==> src/rtl/imem_arbiter_pkg.sv <==
// Shared constants, state encodings and types for the
// instruction-memory arbiter (fetch port vs. program loader).
`ifndef IMEM_ARBITER_DEFS
`define IMEM_ARBITER_DEFS
`define WORD 32
`define INSTR_LEN 32
`define STATE_IDLE 1'b0
`define STATE_RESP 1'b1
`define ADDR_LSB 2
`endif

package imem_arbiter_pkg;

  localparam int WORD_W  = `WORD;
  localparam int INSTR_W = `INSTR_LEN;
  // Byte-offset bits that must be zero for a word access.
  localparam int LSB_W   = `ADDR_LSB;

  typedef enum logic {
    ST_IDLE = `STATE_IDLE,
    ST_RESP = `STATE_RESP
  } state_e;

  function automatic logic is_aligned(
    input logic [WORD_W-1:0] a
  );
    return a[LSB_W-1:0] == '0;
  endfunction

endpackage

==> src/rtl/imem_arbiter_if.sv <==
// Fetch, loader and memory-side signals of the arbiter.
// slave = arbiter side, master = CPU/loader/memory side.
interface imem_arbiter_if
  import imem_arbiter_pkg::*;
#(
  parameter int AW = 10
);

  logic               fetch_req;
  logic [WORD_W-1:0]  fetch_addr;
  logic               fetch_ready;
  logic               fetch_valid;
  logic [INSTR_W-1:0] fetch_instr;
  logic               fetch_fault;

  logic               load_req;
  logic [WORD_W-1:0]  load_addr;
  logic [INSTR_W-1:0] load_data;
  logic               load_ready;
  logic               load_err;

  logic               mem_en;
  logic               mem_we;
  logic [AW-1:0]      mem_addr;
  logic [INSTR_W-1:0] mem_wdata;
  logic [INSTR_W-1:0] mem_rdata;

  modport slave (
    input  fetch_req, fetch_addr,
    input  load_req, load_addr, load_data,
    input  mem_rdata,
    output fetch_ready, fetch_valid,
    output fetch_instr, fetch_fault,
    output load_ready, load_err,
    output mem_en, mem_we, mem_addr, mem_wdata
  );

  modport master (
    output fetch_req, fetch_addr,
    output load_req, load_addr, load_data,
    output mem_rdata,
    input  fetch_ready, fetch_valid,
    input  fetch_instr, fetch_fault,
    input  load_ready, load_err,
    input  mem_en, mem_we, mem_addr, mem_wdata
  );

endinterface

==> src/rtl/imem_addr_check.sv <==
// Byte address -> word index, plus legality
// (word aligned and inside the memory).
module imem_addr_check
  import imem_arbiter_pkg::*;
#(
  parameter int SIZE = 1024,
  parameter int AW   = $clog2(SIZE)
) (
  input  logic [WORD_W-1:0] addr_i,
  output logic              legal_o,
  output logic [AW-1:0]     index_o
);

  logic [WORD_W-1:0] word_idx;

  // Full-width word number so out-of-range
  // high bits are never silently truncated.
  assign word_idx = {
    LSB_W'(0),
    addr_i[WORD_W-1:LSB_W]
  };

  assign legal_o = is_aligned(addr_i)
                && (word_idx < WORD_W'(SIZE));

  assign index_o = addr_i[AW+LSB_W-1:LSB_W];

endmodule

==> src/rtl/imem_arbiter.sv <==
// Arbitrates one instruction memory between CPU fetch
// and the program loader, with anti-starvation for fetch.
module imem_arbiter
  import imem_arbiter_pkg::*;
#(
  parameter int SIZE         = 1024,
  parameter int STARVE_LIMIT = 4,
  parameter int AW           = $clog2(SIZE)
) (
  input logic           clk,
  input logic           reset,
  imem_arbiter_if.slave bus
);

  localparam int SW = $clog2(STARVE_LIMIT + 1);

  logic               f_legal;
  logic               l_legal;
  logic [AW-1:0]      f_idx;
  logic [AW-1:0]      l_idx;

  logic               starved;
  logic               f_win;
  logic               f_gnt;
  logic               l_gnt;
  logic               f_rd;
  logic               l_wr;
  logic               resp_live;

  state_e             state_q;
  logic               fault_q;
  logic               lerr_q;
  logic [SW-1:0]      starve_q;
  logic [SW-1:0]      starve_d;
  logic [AW-1:0]      addr_q;
  logic [AW-1:0]      addr_d;
  logic [INSTR_W-1:0] wdata_q;
  logic [INSTR_W-1:0] wdata_d;

  imem_addr_check #(
    .SIZE (SIZE),
    .AW   (AW)
  ) u_fetch_chk (
    .addr_i  (bus.fetch_addr),
    .legal_o (f_legal),
    .index_o (f_idx)
  );

  imem_addr_check #(
    .SIZE (SIZE),
    .AW   (AW)
  ) u_load_chk (
    .addr_i  (bus.load_addr),
    .legal_o (l_legal),
    .index_o (l_idx)
  );

  // Loader wins unless fetch has waited STARVE_LIMIT grants.
  assign starved = starve_q == SW'(STARVE_LIMIT);
  assign f_win   = bus.fetch_req
                && (!bus.load_req || starved);
  assign f_gnt   = !reset && f_win;
  assign l_gnt   = !reset && bus.load_req && !f_win;

  // Illegal addresses are granted but never reach memory.
  assign f_rd = f_gnt && f_legal;
  assign l_wr = l_gnt && l_legal;

  assign bus.fetch_ready = f_gnt;
  assign bus.load_ready  = l_gnt;

  assign bus.mem_en    = f_rd || l_wr;
  assign bus.mem_we    = l_wr;
  assign bus.mem_addr  = addr_d;
  assign bus.mem_wdata = wdata_d;

  // Address/data buses hold their last driven value when idle.
  always_comb begin
    addr_d  = addr_q;
    wdata_d = wdata_q;
    if (f_rd) begin
      addr_d = f_idx;
    end else if (l_wr) begin
      addr_d  = l_idx;
      wdata_d = bus.load_data;
    end
  end

  // Count loader grants that overtook a waiting fetch.
  always_comb begin
    starve_d = starve_q;
    if (!bus.fetch_req || f_gnt) begin
      starve_d = '0;
    end else if (l_gnt && !starved) begin
      starve_d = starve_q + SW'(1);
    end
  end

  // Response is suppressed while reset is high so a read
  // in flight at reset never surfaces.
  assign resp_live = (state_q == ST_RESP) && !reset;

  assign bus.fetch_valid = resp_live;
  assign bus.fetch_fault = resp_live && fault_q;
  assign bus.fetch_instr =
    (resp_live && !fault_q) ? bus.mem_rdata : '0;
  assign bus.load_err    = lerr_q && !reset;

  // Response-stage FSM plus arbitration bookkeeping.
  always_ff @(posedge clk) begin
    if (reset) begin
      state_q  <= ST_IDLE;
      fault_q  <= 1'b0;
      lerr_q   <= 1'b0;
      starve_q <= '0;
      addr_q   <= '0;
      wdata_q  <= '0;
    end else begin
      unique case (state_q)
        ST_IDLE: begin
          if (f_gnt) begin
            state_q <= ST_RESP;
          end
        end
        ST_RESP: begin
          if (!f_gnt) begin
            state_q <= ST_IDLE;
          end
        end
        default: state_q <= ST_IDLE;
      endcase
      fault_q  <= f_gnt && !f_legal;
      lerr_q   <= l_gnt && !l_legal;
      starve_q <= starve_d;
      addr_q   <= addr_d;
      wdata_q  <= wdata_d;
    end
  end

endmodule

==> src/flat_wrapper.sv <==
// flat-port wrapper written by rule: the top's interface ports become plain ports
module imem_arbiter_flat import imem_arbiter_pkg::*;
#(
  parameter int SIZE         = 1024,
  parameter int STARVE_LIMIT = 4,
  parameter int AW           = $clog2(SIZE)
)
  (clk, reset, bus_fetch_req, bus_fetch_addr, bus_load_req, bus_load_addr, bus_load_data, bus_mem_rdata, bus_fetch_ready, bus_fetch_valid, bus_fetch_instr, bus_fetch_fault, bus_load_ready, bus_load_err, bus_mem_en, bus_mem_we, bus_mem_addr, bus_mem_wdata);
  imem_arbiter_if #(.AW(AW)) bus_i ();
  input logic clk;
  input logic reset;
  input wire logic [$bits(bus_i.fetch_req)-1:0] bus_fetch_req;
  input wire logic [$bits(bus_i.fetch_addr)-1:0] bus_fetch_addr;
  input wire logic [$bits(bus_i.load_req)-1:0] bus_load_req;
  input wire logic [$bits(bus_i.load_addr)-1:0] bus_load_addr;
  input wire logic [$bits(bus_i.load_data)-1:0] bus_load_data;
  input wire logic [$bits(bus_i.mem_rdata)-1:0] bus_mem_rdata;
  output wire logic [$bits(bus_i.fetch_ready)-1:0] bus_fetch_ready;
  output wire logic [$bits(bus_i.fetch_valid)-1:0] bus_fetch_valid;
  output wire logic [$bits(bus_i.fetch_instr)-1:0] bus_fetch_instr;
  output wire logic [$bits(bus_i.fetch_fault)-1:0] bus_fetch_fault;
  output wire logic [$bits(bus_i.load_ready)-1:0] bus_load_ready;
  output wire logic [$bits(bus_i.load_err)-1:0] bus_load_err;
  output wire logic [$bits(bus_i.mem_en)-1:0] bus_mem_en;
  output wire logic [$bits(bus_i.mem_we)-1:0] bus_mem_we;
  output wire logic [$bits(bus_i.mem_addr)-1:0] bus_mem_addr;
  output wire logic [$bits(bus_i.mem_wdata)-1:0] bus_mem_wdata;
  assign bus_i.fetch_req = bus_fetch_req;
  assign bus_i.fetch_addr = bus_fetch_addr;
  assign bus_i.load_req = bus_load_req;
  assign bus_i.load_addr = bus_load_addr;
  assign bus_i.load_data = bus_load_data;
  assign bus_i.mem_rdata = bus_mem_rdata;
  assign bus_fetch_ready = bus_i.fetch_ready;
  assign bus_fetch_valid = bus_i.fetch_valid;
  assign bus_fetch_instr = bus_i.fetch_instr;
  assign bus_fetch_fault = bus_i.fetch_fault;
  assign bus_load_ready = bus_i.load_ready;
  assign bus_load_err = bus_i.load_err;
  assign bus_mem_en = bus_i.mem_en;
  assign bus_mem_we = bus_i.mem_we;
  assign bus_mem_addr = bus_i.mem_addr;
  assign bus_mem_wdata = bus_i.mem_wdata;
  imem_arbiter #(.SIZE(SIZE), .STARVE_LIMIT(STARVE_LIMIT), .AW(AW)) u_core (.clk(clk), .reset(reset), .bus(bus_i));
endmodule
==> config.mk <==
export PLATFORM = ihp-sg13g2
export DESIGN_NAME = imem_arbiter_flat
export DESIGN_NICKNAME = d
export VERILOG_FILES = /design/src/rtl/imem_arbiter_pkg.sv /design/src/rtl/imem_arbiter_if.sv /design/src/rtl/imem_addr_check.sv /design/src/rtl/imem_arbiter.sv /design/src/flat_wrapper.sv
export SDC_FILE = /design/constraint.sdc
export NUM_CORES = 1
export LEC_CHECK = 0
export ABC_CLOCK_PERIOD_IN_PS = 1460
export BUFFER_PORTS_ARGS = -buffer_cell sg13g2_buf_2
export CAP_MARGIN = 20
export CORE_MARGIN = 20
export CORE_UTILIZATION = 43
export DETAILED_ROUTE_END_ITERATION = 8
export GPL_TIMING_DRIVEN = 0
export PLACE_DENSITY_LB_ADDON = 0.1
export SKIP_LAST_GASP = 1
export SYNTH_ARGS = -nofsm -noshare
export SYNTH_HDL_FRONTEND = slang
export SYNTH_SLANG_ARGS = --single-unit
==> constraint.sdc <==
create_clock -name clk -period 1.46 [get_ports clk]
set_input_delay 0.219 -clock clk [delete_from_list [all_inputs] [get_ports clk]]
set_output_delay 0.219 -clock clk [all_outputs]
set_load 0.03 [all_outputs]
# ---- After elaboration in Yosys (flattened, before gate mapping)
# Cells that the tools add are included.
dict set report word_totals {
  ff_bits 48
  n_memories 0
  latchBits 0
  rom_bits 0
  in_bits 132
  wordCells 45
  output_inout_bits 81
  ramBits 0
}
dict set report classes {
  muxes 6
  eq_ne 1
  bitwise 0
  multipliers 0
  div_mod_pow 0
  n_addsub 1
  order_cmp 2
  reduce_logical 29
  shift 0
}
# cell n
set ops {}
lappend ops {{$mux 32} 3}
lappend ops {{$lt 30x11->1 const B} 2}
lappend ops {{$mux 10} 2}
lappend ops {{$logic_and 1x1->1} 15}
lappend ops {{$logic_not 1->1} 8}
lappend ops {{$logic_not 2->1} 2}
lappend ops {{$add 3x1->3 const B} 1}
lappend ops {{$eq 3x3->1 const B} 1}
lappend ops {{$logic_or 1x1->1} 3}
lappend ops {{$reduce_or 2->1} 1}
lappend ops {{$mux 1} 1}

# ---- Logic depth before layout (Yosys ltp)
# Gate-level depths: netlist (run 1).
dict set report depth {
  depth_word 8
  depth_mapped 8
  mapped_depth_nobuf 5
}

# ---- Cells and area by module
# A second synthesis (run 1) with hierarchy kept.
dict set report unflattened {
  cells_unflattened 248
  area_unflattened_um2 4871.7
}
# mod seq_area_each_um2 instances cells_per_inst area_each_um2
set modules_own_cells {}
lappend modules_own_cells {imem_arbiter 2351.5 1 214 4458.0}
lappend modules_own_cells {imem_addr_check 0.0 2 17 206.8}

# ---- Least setup slack after synthesis (run 1)
# OpenSTA, ideal clock, no wires.
dict set report synth_path {
  kind {input to output}
  from {input port bus_fetch_addr[28]}
  to {output port bus_mem_addr[0]}
  stages 6
  slack_ns 0.056
  path_buffers 1
  arrival_time_ns 1.185
  required_ns 1.241
  cell_sequence {nor4_1 nand4_1 nor4_1 buf_2 a221oi_1 nor2_1}
}
dict set report synth_via {
  elab_chain_cells 4
}
# item line_no
set synth_rtl {}
lappend synth_rtl {{from (decl)} flat_wrapper.sv:13} ;# input wire logic [$bits(bus_i.fetch_addr)-1:0] bus_fetch_addr;
lappend synth_rtl {{$lt 30x11->1} imem_addr_check.sv:24} ;# && (word_idx < WORD_W'(SIZE));
lappend synth_rtl {{$logic_and 1x1->1} imem_addr_check.sv:24}
lappend synth_rtl {{$logic_and 1x1->1} imem_arbiter.sv:66} ;# assign f_rd = f_gnt && f_legal;
lappend synth_rtl {{$mux 10} imem_arbiter.sv:81} ;# if (f_rd) begin
lappend synth_rtl {{to (decl)} flat_wrapper.sv:26} ;# output wire logic [$bits(bus_i.mem_addr)-1:0] bus_mem_addr;
# Every way passes these cells.

# ---- Worst setup path in the final report (run 1)
dict set report layout_path {
  from {input port bus_load_addr[17]}
  to {output port bus_mem_wdata[5]}
}
dict set report layout_via {
  elab_chain_cells 5
}
# item line_no
set layout_rtl {}
lappend layout_rtl {{from (decl)} flat_wrapper.sv:15} ;# input wire logic [$bits(bus_i.load_addr)-1:0] bus_load_addr;
lappend layout_rtl {{$lt 30x11->1} imem_addr_check.sv:24}
lappend layout_rtl {{$logic_and 1x1->1} imem_addr_check.sv:24}
lappend layout_rtl {{$logic_and 1x1->1} imem_arbiter.sv:67} ;# assign l_wr = l_gnt && l_legal;
lappend layout_rtl {{$mux 32} imem_arbiter.sv:83} ;# end else if (l_wr) begin
lappend layout_rtl {{$mux 32} imem_arbiter.sv:81}
lappend layout_rtl {{to (decl)} flat_wrapper.sv:27} ;# output wire logic [$bits(bus_i.mem_wdata)-1:0] bus_mem_wdata;
# Every way passes these cells.

==> results of run 1 <==
[sequential cells by signal, indices dropped and copies added, names as in the netlist]
signal	flops
u_core.wdata_q	32
u_core.addr_q	10
u_core.starve_q	3
u_core.fault_q	1
u_core.lerr_q	1
u_core.state_q	1
[worst register-to-register path, stage by stage, from the launching register on]
cell and delay, ps:
dfrbpq_2 190, nor2b_2 120, nand3_1 120, buf_2 120
buf_8 80, buf_16 70, and4_1 80, a221oi_1 180
buf_1 110, buf_1 60, buf_1 60, buf_1 70
buf_1 70, buf_1 70, nor3_1 40
[power groups by stage]
stage	logic, W	clock network, W	registers, W
2_1_floorplan	0.0000645	0	0.00180
3_3_place_gp	0.000198	0	0.00180
3_5_place_dp	0.000208	0	0.00180
4_1_cts	0.000219	0.000528	0.00178
5_1_grt	0.000264	0.000582	0.00178
6_report	0.000245	0.000516	0.00178
[area by class of cell]
class | instances | area, um^2
plain buffers | 18 | 288.5
inverters | 2 | 12.70
clock buffers | 9 | 130.6
repair buffers | 298 | 3498
flip-flops and latches | 48 | 2357
multi-input cells | 194 | 2281
tie cells | 48 | 348.4
fillers | 395 | 1862
[stage by stage]
step | TNS (ps) | utilization
6_report | -6763 | 0.8273
2_1_floorplan | 0 | -
3_3_place_gp | -5489 | 0.6594
3_5_place_dp | -23170 | 0.6715
5_1_grt | -9881 | 0.8273
4_1_cts | -6421 | 0.7672
[synthesized netlist by cell type (all sizes together) (3+ instances only)]
cell type / n
dfrbpq: 48
nor2b: 41
and2: 37
mux2: 32
nor2: 24
buf: 20
nor3: 13
and4: 12
nor4: 11
a221oi: 10
nand2: 3
[worst max-delay path by stage]
stage,start,endpoint,slack [ps],cells past startpoint
after detailed placement,bus_load_addr[13],bus_mem_wdata[16],-410,9
after CTS,bus_load_addr[12],bus_mem_wdata[23],-180,9
final,bus_load_addr[17],bus_mem_wdata[5],-180,9
after global placement,bus_load_addr[13],bus_mem_addr[0],-170,8
after floorplan,bus_fetch_addr[28],bus_mem_addr[0],60,6
after global routing,u_core.starve_q[2],bus_mem_addr[0],-250,9
[cell families after synthesis]
group | synth area share
buffers and inverters | 0.05946
flip-flops | 0.4847
AO/OA/AOI/OAI | 0.03628
AND/OR/NAND/NOR | 0.2954
multiplexers | 0.1197
XOR/XNOR | 0.002992
other | 0.001496
[layer usage]
metal,share of wire,up-vias,GRT usage
Metal3,0.41,97,0.1529
Metal2,0.55,1374,0.2603
Metal1,-,1621,-
Metal5,0,-,0
Metal4,0.036,0,0
[repair_timing]
action,in CTS,in global routing
setup buffers,45,31
pin swaps,22,31
resized for setup,87,59
setup endpoints to repair,94,71
==> summary.md, run 1 <==
| Metric | Value |
|---|---|
| Most frequently used flop master after synthesis | `dfrbpq_1` |
| Setup-violating endpoint count in the final report | `45` |
| Leading cell type in the layout, fill and taps excluded | `buf_2` |
| Area Growth Syn to Fin | `83.77%` |
| Peak VDD IR | `6.121 mV` |
| Std-Cell Core Area | `0.01078 mm^2` |
| Number of flip-flops and latches in the synthesized netlist | `48` |
| Post-route setup slack | `-183.0 ps` |
| Number of H-tree levels | `3` |
| Worst setup path class | `in2out` |
| Synthesized instance count | `265` |
| Worst Skew | `8.916 ps` |
| Maximum number of pins on one net before global-route repair | `9` |
| Max-fanout violation count | `0` |
| Final hold viol count | `0` |
| Max transition margin | `0.9225` |
| Wire length on Metal4 | `624 um` |
| Metal3 routed WL | `7143 um` |
| Worst Path Buf+Inv | `5` |
| Lkg Pwr | `215.6 nW` |
| CP delay by family, top | `simple AND/OR/NAND/NOR gates` |
| Final worst path period need | `1643 ps` |
| Worst hold margin | `186.9 ps` |
| Drc violations | `0` |
| Mean routed wirelength per cell | `28.07 um` |
| Clock share of power | `0.203` |
| R2r setup slk | `-120 ps` |
| Ratio of cells with drive above 1 in the final layout | `0.4489` |
| Total global routing overflow | `0` |
| Area share of the largest cell type after synthesis | `0.4847` |
| Count of non-filler cells in the finished layout | `around 620` |
| Sinks on the clock net | `48` |
| Via count of the first global-routing pass | `3122` |
| Pint | `0.002143 W` |
| Worst Setup Slack post-DPL | `-412.9 ps` |
| Top cells by area, synth | `dfrbpq_1, mux2_1, nor2b_1, and2_1, and4_1` |
| Post-route cell area | `0.008916 mm^2` |
| Top library cells by usage in the layout, fill and taps aside | `buf_2, buf_1, tiehi` |
| Yosys top cell by area | `dfrbpq_1` |
| Data required time at the worst endpoint | `around 1200 ps` |
| Number of antenna violations at the first check in global routing | `0` |
| Final antenna-violating net count | `0` |
| Sequential share of the synthesized area | `0.4847` |
| Worst setup EP type | `primary output` |
| Wire length reported by the detailed router | `17320 um` |
| Startpoint kind of the worst setup timing path | `input port` |
| Power Total | `0.002541 W` |
| Path category of the worst min-delay check | `in2reg` |
| Area of the mapped netlist | `0.004852 mm^2` |
| Outcome | `finished with violations` |
| GRT Util Overall | `0.1000` |
| Seq pwr share | `0.700` |
| Critical Path Fanout Max | `8` |
| Post-detailed-placement cell area | `0.007238 mm^2` |
| Final Max Tran Viols | `0` |
| Combinational cell fraction of total power | `0.096` |
| Number of port buffers | `211` |
| Min-Delay Startpoint | `bus_load_req` |
| Mean instance size in the synthesized netlist | `18.31 um^2` |
| Post-CTS Hold Buffers | `0` |
| Routed vias | `about 3100` |
| Master of the slowest instance on the critical path | `and4_2` |
| Cells along the critical path | `buf_2 -> nor4_2 -> and4_2 -> and4_1 -> buf_8 -> buf_16 -> buf_16 -> mux2_1 -> buf_8` |
| Reg-to-reg endpoint | `u_core.addr_q[4]` |
| MaxCap Viol Count | `0` |
| Tapcell count | `0` |
| Num CTS Buffers | `9` |
| Slowest cell delay on critical path | `roughly 240 ps` |
| Antenna Cells | `0` |
| Wire length of the first global-routing pass | `23400 um` |
| Signal arrival time at the worst endpoint | `1420 ps` |
| Number of placed instances with taps included | `541` |
| Maximum clock frequency | `608.7 MHz` |
| Startpoint of the worst-slack reg-to-reg timing path | `u_core.starve_q[2]` |
| TritonCTS clock tree | `done` |
| Tcrit/Tclk final | `1.125` |
| Power per standard cell area | `284.9 mW/mm^2` |
| Deepest clock path buffer count | `2` |
| Row Count | `27` |
| Metal2 Wirelength | `between 9000 and 10000 um` |
| Depth of the worst register-to-register path | `14` |
| Initial Util | `0.4502` |
| Cell depth of the worst min-delay path | `3` |
| Total iterations of the first detailed-routing run | `4` |
| Switch share | `0.1564` |
| Last weighted congestion value of the routability-driven placer | `between 0.6 and 0.7` |
| Vias per cell | `5.011` |
| Overall die height | `146.2 um` |
| DRC violation total after the first TritonRoute iteration | `144` |
| Number of warnings reported in the yosys synthesis log | `1` |
| Net switching component of the power | `approximately 0.00040 W` |
| Worst-Margin Slew | `between 150 and 200 ps` |
| Unrepaired setup endpoints after global routing | `yes` |
| Count of cell types in the netlist | `24` |
| Floorplan die area | `roughly 0.021 mm^2` |
| Worst skew pair latency | `between 200 and 250 ps` |
| Violations in the final reports | `negative setup slack` |
| Total number of nets in the final design | `roughly 750` |
| Overall die width | `approximately 150 um` |
| Clock transition at the register clock pins on the worst setup and hold paths after CTS | `50 ps` |
| I/O Pins | `213` |
| Endpoint of the worst hold path | `u_core.starve_q[1]` |
| CTS root buf | `buf_4` |
| Sum of net half-perimeters after detailed placement | `about 13000 um` |
(Power assumes the default switching activity.)
==> run 2: changes to the inputs <==
--- a/config.mk
+++ b/config.mk
@@ -13,6 +13,7 @@
 export DETAILED_ROUTE_END_ITERATION = 8
 export GPL_TIMING_DRIVEN = 0
 export PLACE_DENSITY_LB_ADDON = 0.1
+export SETUP_SLACK_MARGIN = 0.2
 export SKIP_LAST_GASP = 1
 export SYNTH_ARGS = -nofsm -noshare
 export SYNTH_HDL_FRONTEND = slang
==> run 2 against run 1 <==
  * The run still ends with negative setup slack unresolved
  * Flip-flop and latch count stayed put
  * Sequential share of layout area decreased by 3.5 points
  * Die area unchanged
  * Fmax is 18% lower
  * Utilization up 13 points
  * Via count grew 40%
  * Final cell count is 9.4% higher
  * Sequential power hardly changed
  * Critical path depth increased by 6
  * Clock skew rose by 7.9 ps
  * Worst setup slack worse by 370 ps
  * Clock power grew 10%
  * Critical path type is now in2reg
  * Largest cell class unchanged
==> summary.md, run 2 (synthesis gave the netlist of run 1 again) <==
| Metric | Value |
|---|---|
| Routed vias | `4338 (+40%)` |
| Sinks on the clock net | `48 (unchanged)` |
| Maximum clock frequency | `497.4 MHz (-18%)` |
| Switch share | `0.1854 (+0.02901)` |
| CP delay by family, top | `buffers and inverters` |
| I/O Pins | `213 (unchanged)` |
| Overall die height | `146.2 um (unchanged)` |
| First element of the critical path | `bus_load_addr[22]` |
| Via count of the first global-routing pass | `3302 (+5.8%)` |
| Leading cell type in the layout, fill and taps excluded | `buf_2` |
| Total iterations of the first detailed-routing run | `5 (+1)` |
| Worst setup path class | `in2reg` |
| Number of flip-flops in the largest register | `32 (unchanged)` |
| Overall die width | `146.2 um (unchanged)` |
| Sum of net half-perimeters after detailed placement | `12730 um (about the same)` |
| Unrepaired setup endpoints after global routing | `yes` |
| MaxCap Viol Count | `0 (unchanged)` |
| Final hold viol count | `0 (unchanged)` |
| TritonCTS clock tree | `done` |
| Depth of the worst register-to-register path | `15 (+1)` |
| Reg-to-reg endpoint | `u_core.addr_q[2]` |
| Registers with the most flip-flops | `u_core.wdata_q x32, u_core.addr_q x10, u_core.starve_q x3` |
| Row Count | `27 (unchanged)` |
| Worst hold margin | `203.1 ps (+16.12 ps)` |
| Most used cell, CP | `buf_1` |
| Worst Path Buf+Inv | `10 (+5)` |
| Number of port buffers | `211 (unchanged)` |
| Ratio of cells with drive above 1 in the final layout | `0.5689 (+0.1199)` |
| DRC violation total after the first TritonRoute iteration | `495 (+240%)` |
| Num CTS Buffers | `9 (unchanged)` |
| Worst Setup Slack post-DPL | `-387.5 ps (+25.43 ps)` |
| Deepest clock path buffer count | `2 (unchanged)` |
| Post-route cell area | `0.01029 mm^2 (+15%)` |
| Total number of nets in the final design | `809 (+7.7%)` |
| Clock share of power | `0.213 (+0.010)` |
| R2r setup slk | `-530 ps (-410 ps)` |
| Summed negative setup slack over all endpoints | `-20130 ps (-13370 ps)` |
| Max transition margin | `0.8679 (-0.05468)` |
| Vias per cell | `6.427 (+28%)` |
| Cells along the critical path | `buf_2 -> nor4_2 -> and4_1 -> nand4_1 -> buf_2 -> buf_8 -> a221oi_1 -> buf_1 -> buf_1 -> buf_1 -> buf_1 -> buf_1 -> buf_1 -> buf_1 -> nor3_1` |
| Worst-Margin Slew | `331.3 ps (+137.1 ps)` |
| Std-Cell Core Area | `0.01078 mm^2 (unchanged)` |
| Setup-violating endpoint count in the final report | `82 (+82%)` |
| Worst skew pair latency | `240 ps (about the same)` |
| Startpoint of the worst-slack reg-to-reg timing path | `u_core.starve_q[0]` |
| Final worst path period need | `2011 ps (+367.6 ps)` |
| Wire length reported by the detailed router | `27550 um (+59%)` |
| Violations in the final reports | `negative setup slack` |
| Floorplan die area | `0.02138 mm^2 (unchanged)` |
| Combinational cell fraction of total power | `0.119 (+0.023)` |
| Signal arrival time at the worst endpoint | `2120 ps (+700 ps)` |
| Startpoint kind of the worst setup timing path | `input port` |
| Final antenna-violating net count | `0 (unchanged)` |
| Critical Path Fanout Max | `8 (unchanged)` |
| Tapcell count | `0 (unchanged)` |
| Number of H-tree levels | `3 (unchanged)` |
| Last weighted congestion value of the routability-driven placer | `0.6207 (-1.4%)` |
| Fill count | `179 (-55%)` |
| GRT Util Overall | `0.1129 (+0.01284)` |
| Worst setup path end | `u_core.addr_q[2]` |
| Fin util | `0.9547 (+0.1274)` |
| Max-fanout violation count | `0 (unchanged)` |
| Post-route setup slack | `-550.5 ps (-367.6 ps)` |
| Pint | `0.002169 W (+1.2%)` |
| Lkg Pwr | `192.9 nW (-11%)` |
| Wire length of the first global-routing pass | `26190 um (+12%)` |
| Total number of cells along the worst setup path | `15 (+6)` |
| Antenna Cells | `0 (unchanged)` |
| Data required time at the worst endpoint | `1570 ps (+330 ps)` |
| Worst Skew | `16.84 ps (+7.929 ps)` |
| Peak VDD IR | `3.894 mV (-36%)` |
| Number of antenna violations at the first check in global routing | `0 (unchanged)` |
| Post-detailed-placement cell area | `0.007410 mm^2 (+2.4%)` |
| Area Growth Syn to Fin | `112.1%` |
| Net switching component of the power | `0.0004938 W (+24%)` |
| CTS root buf | `buf_4` |
| Outcome | `finished with violations` |
| Maximum number of pins on one net before global-route repair | `9 (unchanged)` |
| Drc violations | `0 (unchanged)` |
| Mean routed wirelength per cell | `40.81 um (+45%)` |
| Slowest cell delay on critical path | `300 ps (+60 ps)` |
| Initial Util | `0.4502 (unchanged)` |
| Clock transition at the register clock pins on the worst setup and hold paths after CTS | `60 ps (about the same)` |
| Seq pwr share | `0.667 (-0.033)` |
| Worst setup EP type | `flop` |
| Power per standard cell area | `258.8 mW/mm^2 (-9.2%)` |
| Total global routing overflow | `0 (unchanged)` |
| Path category of the worst min-delay check | `in2reg` |
| Final Max Tran Viols | `0 (unchanged)` |
| Top library cells by usage in the layout, fill and taps aside | `buf_2, buf_1, buf_8` |
| Master of the slowest instance on the critical path | `a221oi_1` |
| Tcrit/Tclk final | `1.377 (+0.2518)` |
| Largest reg by FF count | `u_core.wdata_q` |
==> run 2: cell types whose count changed in the layout (fill, tap and decap cells not counted), moves of 17 or more <==
| cell | before | now |
|---|---|---|
| buf_2 | 185 | 155 |
| buf_1 | 72 | 110 |
| buf_8 | 43 | 87 |
| mux2_1 | 28 | 0 |
| nor2b_1 | 38 | 21 |
| mux2_2 | 4 | 32 |
| nor2b_2 | 3 | 20 |
| and2_2 | 2 | 31 |
| and2_1 | 35 | 6 |
==> run 2: metrics by stage <==
step                total power (W)  std cells
floorplan                  0.001871        312
CTS                        0.002551        633
finish                     0.002663        675
detailed placement         0.002016        541
global route               0.002716        675
global placement           0.002005        523
==> run 2: worst min-delay path by stage <==
stage                             startpoint                  to  slack (ps)  depth (start not counted)
after floorplan           u_core.starve_q[0]  u_core.starve_q[0]         270                          1
after global placement    u_core.starve_q[0]  u_core.starve_q[0]         290                          1
after detailed placement  u_core.starve_q[0]  u_core.starve_q[0]         290                          1
after CTS                       bus_load_req  u_core.starve_q[1]         190                          3
after global routing            bus_load_req  u_core.starve_q[1]         210                          3
final                           bus_load_req  u_core.starve_q[1]         200                          3
==> run 2: final cells by class <==
cell class / count / area, um^2 / area share
buffer: 20 / 350.2 / 0.03403
clock buffer: 9 / 130.6 / 0.01270
inverter: 2 / 10.89 / 0.001058
multi-input combinational: 194 / 2527 / 0.2456
sequential: 48 / 2357 / 0.2291
tie: 48 / 348.4 / 0.03386
timing repair buffer: 354 / 4565 / 0.4437
==> run 2: power groups by stage <==
stage	Combinational (W)	Sequential, W	Clock (W)
2_1_floorplan	0.0000680	0.00180	0
3_3_place_gp	0.000202	0.00180	0
3_5_place_dp	0.000213	0.00180	0
4_1_cts	0.000245	0.00178	0.000528
5_1_grt	0.000330	0.00178	0.000611
6_report	0.000318	0.00178	0.000568
==> run 2: tightest hold or removal path: stages <==
cell and delay (ps):
buf_2 70, nand2_1 70, nor2_1 60
==> run 2: metal layers <==
layer | GRT usage | routed length (um) | up-vias
Metal5 | 0 | 35 | -
Metal3 | 0.1597 | 10120 | 486
Metal4 | 0.004526 | 4133 | 8
Metal2 | 0.3060 | 13260 | 2110
Metal1 | - | - | 1734
==> run 2: repair_timing <==
action | in CTS | in global routing
hold buffers | 0 | 0
pin swaps | 30 | 46
gates resized for setup | 152 | 108
gates cloned | 0 | 0
setup buffers | 83 | 42
setup endpoints to repair | 113 | 120
